$ cat src/rtl/dec_scan_ctrl.sv
// Two-digit scan controller: accepts a binary value, clamps it to 99, and alternates tens/ones
// phases to a combinational digit converter, capturing each digit. Optional macro: DEC_SCAN_BLANK_EN.
module dec_scan_ctrl #(
   parameter int unsigned DW = 8
) (
   input  logic          i_clk,
   input  logic          i_rst_n,
   input  logic [6:0]    i_bin,
   input  logic          i_valid,
   output logic          o_ready,
   input  logic          i_run,
   input  logic [DW-1:0] i_dwell,
   output logic [6:0]    o_bin,
   output logic          o_tens,
   output logic          o_ones,
   input  logic [3:0]    i_dec,
   output logic [3:0]    o_digit,
   output logic          o_digit_vld,
   output logic          o_digit_pos,
   output logic          o_ovf
);

   localparam int unsigned BW = 7;
   localparam int unsigned XW = 4;
   localparam logic [BW-1:0] MAX_VAL = BW'(99);
   localparam logic [BW-1:0] TEN_VAL = BW'(10);

   typedef enum logic [1:0] {IDLE, TENS, ONES} state_t;

   state_t          state, state_nxt;
   logic [DW-1:0]   cnt, dwell_q;
   logic            tc, xfer, enter, first;
   logic [XW-1:0]   digit_nxt;

   assign tc      = (cnt == dwell_q);
   assign o_ready = (state == IDLE) || ((state == ONES) && tc);
   assign xfer    = i_valid && o_ready;
   assign first   = (state != IDLE) && (cnt == '0);

`ifdef DEC_SCAN_BLANK_EN
   // Suppress a leading zero on single-digit values
   assign digit_nxt = ((state == TENS) && (o_bin < TEN_VAL)) ? XW'(4'hF) : i_dec;
`else
   assign digit_nxt = i_dec;
`endif

   // Next-state logic
   always_comb begin
      state_nxt = state;
      enter     = 1'b0;
      case (state)
         IDLE: if (xfer) state_nxt = TENS;
         TENS: if (tc) state_nxt = ONES;
         ONES: begin
            if (tc) begin
               if (xfer || i_run) state_nxt = TENS;
               else               state_nxt = IDLE;
            end
         end
         default: state_nxt = IDLE;
      endcase
      // Phases never re-enter themselves, so any change into TENS/ONES is an entry
      if ((state_nxt != IDLE) && (state_nxt != state)) enter = 1'b1;
   end

   // State, counter and registered outputs
   always_ff @(posedge i_clk or negedge i_rst_n) begin
      if (!i_rst_n) begin
         state       <= IDLE;
         cnt         <= '0;
         dwell_q     <= '0;
         o_bin       <= '0;
         o_ovf       <= 1'b0;
         o_tens      <= 1'b0;
         o_ones      <= 1'b0;
         o_digit     <= '0;
         o_digit_vld <= 1'b0;
         o_digit_pos <= 1'b0;
      end else begin
         state       <= state_nxt;
         o_tens      <= (state_nxt == TENS);
         o_ones      <= (state_nxt == ONES);
         o_digit_vld <= first;
         if (enter) begin
            cnt     <= '0;
            dwell_q <= i_dwell;
         end else if (state != IDLE) begin
            cnt <= cnt + DW'(1);
         end
         if (xfer) begin
            o_bin <= (i_bin > MAX_VAL) ? MAX_VAL : i_bin;
            o_ovf <= (i_bin > MAX_VAL);
         end
         if (first) begin
            o_digit     <= digit_nxt;
            o_digit_pos <= (state == TENS);
         end
      end
   end

endmodule

$ cat config.mk
export PLATFORM = ihp-sg13g2
export DESIGN_NAME = dec_scan_ctrl
export DESIGN_NICKNAME = d
export VERILOG_FILES = /design/src/rtl/dec_scan_ctrl.sv
export SDC_FILE = /design/constraint.sdc
export NUM_CORES = 1
export LEC_CHECK = 0
export ABC_AREA = 1
export BUFFER_PORTS_ARGS = -buffer_cell sg13g2_buf_2
export CAP_MARGIN = 20
export CORE_ASPECT_RATIO = 1.75
export CORE_MARGIN = 20
export CORE_UTILIZATION = 35
export CTS_CLUSTER_DIAMETER = 30
export DETAILED_ROUTE_END_ITERATION = 12
export MAX_ROUTING_LAYER = Metal4
export PLACE_DENSITY = 0.55
export SYNTH_ARGS = -nofsm -noshare
export SYNTH_HDL_FRONTEND = slang
export SYNTH_SLANG_ARGS = --single-unit
export TNS_END_PERCENT = 5
$ cat constraint.sdc
create_clock -name i_clk -period 1.6 [get_ports i_clk]
set_clock_uncertainty 0.1 [all_clocks]
set_input_delay 0.32 -clock i_clk [delete_from_list [all_inputs] [get_ports i_clk]]
set_output_delay 0.32 -clock i_clk [all_outputs]
set_load 0.01 [all_outputs]
# Yosys cells after proc, flatten, opt, wreduce, memory -nomap -nowiden
# Index checks and enable logic that the tools add are counted.
# classes
addsub	1
magnitude_cmp	1
n_eq_ne	6
mux	9
reduce_logical	11
# op_table
cell	count
$mux 8	2
$add 8x1->8 const B	1
$eq 8x8->1	1
$logic_not 8->1	1
$gt 7x7->1 const B	1
$mux 7	1
$mux 2	3
$pmux 2 s3	1
$reduce_bool 2->1	3
$eq 2x1->1 const B	2
$eq 2x2->1 const B	2
$logic_and 1x1->1	4
$logic_not 2->1	1
$logic_or 1x1->1	2
$mux 1	2
$ne 2x2->1	1
# word_totals
register_bits	34
inputBits	23
wordCells	38

# Longest topological paths before layout
# Gate-level depths: netlist of the first run.
# depth
word_depth	12
ltp_mapped	14
mapped_depth_nobuf	12

# Least setup slack after synthesis of the first run
# OpenSTA, ideal clock, no wires.
# synth_path
kind	reg-to-reg
start	reg cnt[0]
end	reg dwell_q[0]
setup_time_ns	0.126
t_arrival_ns	1.137
required_ns	1.374
path_slack_ns	0.237
stages_incl_launch_ff	14
n_path_buf	2
period_less_slack_ns	1.363
cell_sequence	dfrbpq_1 xnor2_1 nand2_1 nor2_2 nand2_2 nand2_2 nand3_1 buf_4 nand2_2 nand2_2 nand3_1 nand2_2 buf_8 o21ai_1
# synth_via
elab_chain_cells	11
elab_cells_between_ends	14
# synth_rtl
element	line	text
start, declared	31	logic [DW-1:0] cnt, dwell_q;
start signal, assigned	88	cnt <= cnt + DW'(1);
$eq 8x8->1 *	35	assign tc = (cnt == dwell_q);
$logic_and 1x1->1	36	assign o_ready = (state == IDLE) || ((state == ONES) && tc);
$logic_or 1x1->1	36	
$logic_and 1x1->1	37	assign xfer = i_valid && o_ready;
$logic_or 1x1->1	56	if (xfer || i_run) state_nxt = TENS;
$mux 1	56	
$mux 2	55	if (tc) begin
$pmux 2 s3 *	51	case (state)
$ne 2x2->1 / $reduce_bool 2->1 (equally long branches)	63	if ((state_nxt != IDLE) && (state_nxt != state)) enter = 1'b1;
$logic_and 1x1->1 *	63	
$mux 1 *	63	
end signal, assigned	86	dwell_q <= i_dwell;
end, declared	31	
# Mark *: on every way between the ends. The rest lies on a longest branch, timed or not.
# A chain may end at the register's enable or synchronous reset.

# Final worst setup path of the first run
# layout_path
start	reg cnt[0]
end	reg dwell_q[1]
# The elaborated chain is that of the path after synthesis.

==> metrics, run 1 <==
I/O pins=40; 1st-iter DRT viols=42; worst setup path startpoint=cnt[0]; slowest stage delay, CP=0.21 ns; final hold viol count=0; drt pass-1 iters=4; Max VDD drop=23650 uV; final instance area=3315 um2; Mapped Cells=168; Tapcells=0; drt via density=5.239; max cap viols=0; Total Routed Length=4943 um; Final Non-Filler Cells=226; Min Clock Period, post-route=1.440 ns; Min-Delay Path Class=in -> reg; post-placement cell area=3161 um2; Die Wd=107.2 um; R2R Path Start=cnt[0]; R2R depth=12; GRT Resource Usage Total=0.06027; type of origin of the critical path=register; R2R Setup Slk=0.16 ns; initial antenna violation count=0; number of fill cells=484; worst-path fanout max=7; DR DRC count=0; Port Buf Inserts=39; Slew @ Worst Pin=0.2680 ns; area of the mapped netlist=2765 um2; most common cell after layout, fill and taps aside=buf_2; drt wl/cell=21.87 um; Die Height=157.6 um; largest net degree at the start of global routing=9; routed vias=1184; Layout Nets=251; Final period util=0.9002; DRT antenna net count=0; main area contributors after synthesis=dfrbpq_1 (57%), inv_1 (6.1%), nand2_1 (5.2%); Fin Setup TNS=0 ns; crit-path cells=xnor2_1 -> nand2_1 -> nor2_2 -> nand2_2 -> nand2_2 -> nand3_1 -> nand2_2 -> nand2_2 -> nand3_1 -> nand2_2 -> buf_2 -> o21ai_1; hold_buf cts=0; Clk Latency, worst-skew pair=0.22 ns; CP Depth=12; Worst Path Class, Setup=reg -> reg; outcome=finished, final reports clean; FMAX=694.3 MHz; register bit total from synthesis=32; DIE AREA=16890 um2; Leak Pwr=277.4 nW; WP data arrival=1.43 ns; CP Capture Point=dwell_q[1]; Slew HR=0.8931; CP delay by family, top=simple AND/OR/NAND/NOR gates; clock-pin slew on the worst setup and hold paths=0.03 ns; Min Hold Slack=0.1687 ns; Bufs on Longest Clock Path=2; CP max stage cell=dfrbpq_2; yosys warns=1; placed cell count=215; total global routing overflow=0; syn_nets=191; CTS sink cnt=32; top cell type by total area after synthesis=dfrbpq_1; reg2reg end=dwell_q[1]; Initial Util=0.3655; WP buf/inv=1; Pwr Density=865.9 nW/um2; commonest cells after routing, fill and taps aside=buf_2 (40), dfrbpq_1 (31), inv_1 (30), nand2_1 (19), nor2_1 (18); Root Buffer=buf_4; Crit. End Element=register; data required time of the worst path=1.59 ns; Synth top area share=0.5670; CORE AREA=7566 um2; DP HPWL=3978 um; TritonCTS clock tree=done; share of cells above drive strength 1=0.2832; Max H-tree Level=3; RePlAce Congestion=0.6048; ant diodes=0; unique cell type count in the Yosys netlist=20; area grow syn2layout=19.88%; critical path's most frequent cell=nand2_2; post-synthesis sequential area ratio=0.5670; global-route wire length before repair=7488 um; utilization after layout=0.4381; RSZ-0062 raised after global routing=no; number of global-route vias before repair=1249; fin. max-slew vios=0; FP Rows=30; max-fanout violation count=0; TritonCTS Buffers=9; post-synthesis average cell area=16.46 um2; final setup fails=0
[through the flow]
step	total power [mW]	setup slack [ns]
2_1_floorplan	2.188	0.2369
3_3_place_gp	2.492	0.1176
3_5_place_dp	2.488	0.1097
4_1_cts	2.874	0.08092
5_1_grt	3.037	0.009290
6_report	2.870	0.1596
[state kept, by name, indices dropped and copies added, names as in the netlist]
register,count
cnt,8
dwell_q,8
o_bin,7
o_digit,4
o_digit_pos,1
o_digit_vld,1
o_ones,1
o_ovf,1
state,1
[kinds of logic (layout without fill, tap and decap cells)]
group | Yosys count | after routing | synth area share
AO/OA/AOI/OAI | 20 | 20 | 0.06755
XOR/XNOR | 8 | 8 | 0.04200
buffers and inverters | 34 | 92 | 0.07743
flip-flops | 32 | 32 | 0.5670
multiplexers | 6 | 6 | 0.04068
AND/OR/NAND/NOR | 68 | 68 | 0.2054
[repair_timing]
action | CTS | global route
resized for setup | 0 | 4
setup buffers | 0 | 2
endpoints found under the setup margin | 0 | 10
[per-layer routing]
metal   wire length (um)  GRT usage
Metal2              2836     0.1136
Metal3              2082    0.06558
Metal4                24          0
Metal5                 0          -
[worst min-delay path by stage]
stage | cells past startpoint | slack [ns] | endpoint | from
after floorplan | 2 | 0.17 | dwell_q[0] | dwell_q[0]
after global placement | 2 | 0.18 | o_ovf | o_ovf
after detailed placement | 2 | 0.19 | o_bin[0] | o_bin[0]
after CTS | 3 | 0.16 | dwell_q[2] | i_dwell[2]
after global routing | 3 | 0.15 | dwell_q[2] | i_dwell[2]
final | 3 | 0.17 | dwell_q[2] | i_dwell[2]
[synthesized netlist by cell type]
cell / n
dfrbpq_1: 32
inv_1: 31
nand2_1: 20
nor2_1: 18
o21ai_1: 13
nor3_1: 11
xnor2_1: 8
nand3_1: 7
nand2_2: 6
a21oi_1: 4
mux2_1: 4
a22oi_1: 3
mux2_2: 2
nor2_2: 2
nor2b_1: 2
buf_4: 1
buf_8: 1
inv_2: 1
nand3b_1: 1
nand4_1: 1
[tightest hold or removal path: cells and delay by family]
| kind | cells | cell delay [ns] |
|---|---|---|
| AO/OA/AOI/OAI | 1 | 0.05 |
| buffers and inverters | 2 | 0.09 |
[report_power, final]
group	switching, mW	total [mW]	internal (mW)
registers	0.122	1.65	1.53
logic	0.436	0.836	0.400
clock network	0.178	0.383	0.205
[area by class of cell]
cell class / count / area [um2] / share of cell area
multi-input combinational: 102 / 987.0 / 0.2978
inverter: 32 / 177.8 / 0.05364
timing repair buffer: 51 / 450.0 / 0.1357
clock buffer: 9 / 130.6 / 0.03941
sequential: 32 / 1569 / 0.4735
(Power assumes the default switching activity.)
==> inputs of run 2 (changes only) <==
Settings changed: REMOVE_ABC_BUFFERS set to 1.
==> run 2 against run 1 <==
Net effect:
- final area rose by 0.60%
- worst hold slack got worse by 0.011 ns
- non-clock buffer count increased by 2
- flip-flop and latch count did not move
- clock-buffer cell count did not move
- global-route usage is 0.16 points higher
- combinational power grew 2%
- via count rose by 1.6%
- critical path type unchanged
- largest power group unchanged
- highest routed layer unchanged
==> metrics, run 2 (synthesis gave the netlist of run 1 again) <==
CP Capture Point=o_bin[4]; data required time of the worst path=1.59 ns; CP max stage cell=dfrbpq_1; number of fill cells=509; Crit. End Element=register; Metal3 WL=2086 um; final instance area=3335 um2; GRT Resource Usage Total=0.06184; multi-input logic area=983.4 um2; R2R Path Start=cnt[2]; Metal2 Wirelength=2751 um; number of global-route vias before repair=1218; crit-path cells=xnor2_1 -> nand2_1 -> nor2_2 -> nand2_2 -> nand2_2 -> nand3_1 -> buf_1 -> inv_1 -> nand3_1 -> o21ai_1; slowest stage delay, CP=0.21 ns; worst setup path startpoint=cnt[2]; TritonCTS Buffers=9; Final Non-Filler Cells=228; fin. max-slew vios=0; Clk Latency, worst-skew pair=0.22 ns; DP Worst Slack=0.09584 ns; outcome=finished, final reports clean; DIE AREA=16890 um2; FP Rows=30; Total Routed Length=4914 um; CORE AREA=7566 um2; Min Clock Period, post-route=1.467 ns; Final period util=0.9169; R2R depth=10; most common cell after layout, fill and taps aside=buf_2; share of cells above drive strength 1=0.2851; utilization after layout=0.4408; Slew @ Worst Pin=0.2338 ns; total global routing overflow=0; Pwr Density=865.9 nW/um2; clock-pin slew on the worst setup and hold paths=0.04 ns; DP HPWL=3964 um; drt pass-1 iters=4; Root Buffer=buf_4; FF+latch area=1569 um2; type of origin of the critical path=register; I/O pins=40; Max H-tree Level=3; Min Hold Slack=0.1580 ns; Max VDD drop=11740 uV; Largest regs=cnt: 8 flops, dwell_q: 8 flops, o_bin: 7 flops; RSZ-0062 raised after global routing=yes; Slew HR=0.9068; 1st-iter DRT viols=60; RePlAce Congestion=0.6073; Die Wd=107.2 um; DRT antenna net count=0; post-placement cell area=3159 um2; global-route wire length before repair=7581 um; routed vias=1203; Leak Pwr=271.5 nW; Metal4 routed WL=76 um; Initial Util=0.3655; Layout Nets=253; FMAX=681.7 MHz; max-fanout violation count=0; placed cell count=215; area grow syn2layout=20.60%; drt wl/cell=21.55 um; worst-path fanout max=7; initial antenna violation count=0; final hold viol count=0; reg2reg end=o_bin[4]; Fin Setup TNS=0 ns; WP data arrival=1.46 ns; max cap viols=0; final setup fails=0; Die Height=157.6 um; Port Buf Inserts=39; ant diodes=0; R2R Setup Slk=0.13 ns; commonest cells after routing, fill and taps aside=buf_2 (42), inv_1 (31), dfrbpq_1 (31), nand2_1 (20), nor2_1 (18); drt via density=5.276; Worst Path Class, Setup=reg -> reg; Tapcells=0; Min-Delay Path Class=in -> reg; Final Worst Setup Slack=0.1330 ns; largest net degree at the start of global routing=9; DR DRC count=0; CTS sink cnt=32; Bufs on Longest Clock Path=2; Final Power=2.888 mW; TritonCTS clock tree=done
run 2: layout make-up:
class / count / area share
Clock buffer: 9 / 0.03917
Sequential cell: 32 / 0.4706
Inverter: 32 / 0.05277
Timing Repair Buffer: 53 / 0.1425
Multi-Input combinational cell: 102 / 0.2949
run 2: worst max-delay path, delay by kind of cell, from the launching register on:
kind,cells,cell delay (ns)
AO/OA/AOI/OAI,1,0.05
buffers and inverters,2,0.32
AND/OR/NAND/NOR,6,0.55
XOR/XNOR,1,0.10
flip-flops,1,0.21
run 2: worst min-delay path by stage:
stage / endpoint / from / depth (start not counted) / slack, ns
finish: o_bin[0] / i_bin[0] / 3 / 0.16
global route: o_bin[0] / i_bin[0] / 3 / 0.14
CTS: o_bin[0] / i_bin[0] / 3 / 0.15
detailed placement: o_ovf / o_ovf / 2 / 0.18
global placement: o_ovf / o_ovf / 2 / 0.18
floorplan: dwell_q[0] / dwell_q[0] / 2 / 0.18
run 2: per-layer routing:
layer   up-vias  share of wire  global-route usage
Metal1      679              -                   -
Metal2      512           0.56              0.1185
Metal5        -              0                   -
Metal4        0          0.015                   0
Metal3       12           0.42             0.06581
run 2: timing repair:
item,CTS,global route
setup buffers,0,4
resized for setup,0,3
hold buffers,0,0
endpoints found under the setup margin,0,7
run 2: report_power, final:
| group | switching (mW) | internal, mW |
|---|---|---|
| Sequential | 0.123 | 1.53 |
| Clock | 0.178 | 0.205 |
| Combinational | 0.435 | 0.416 |
| Total | 0.736 | 2.15 |
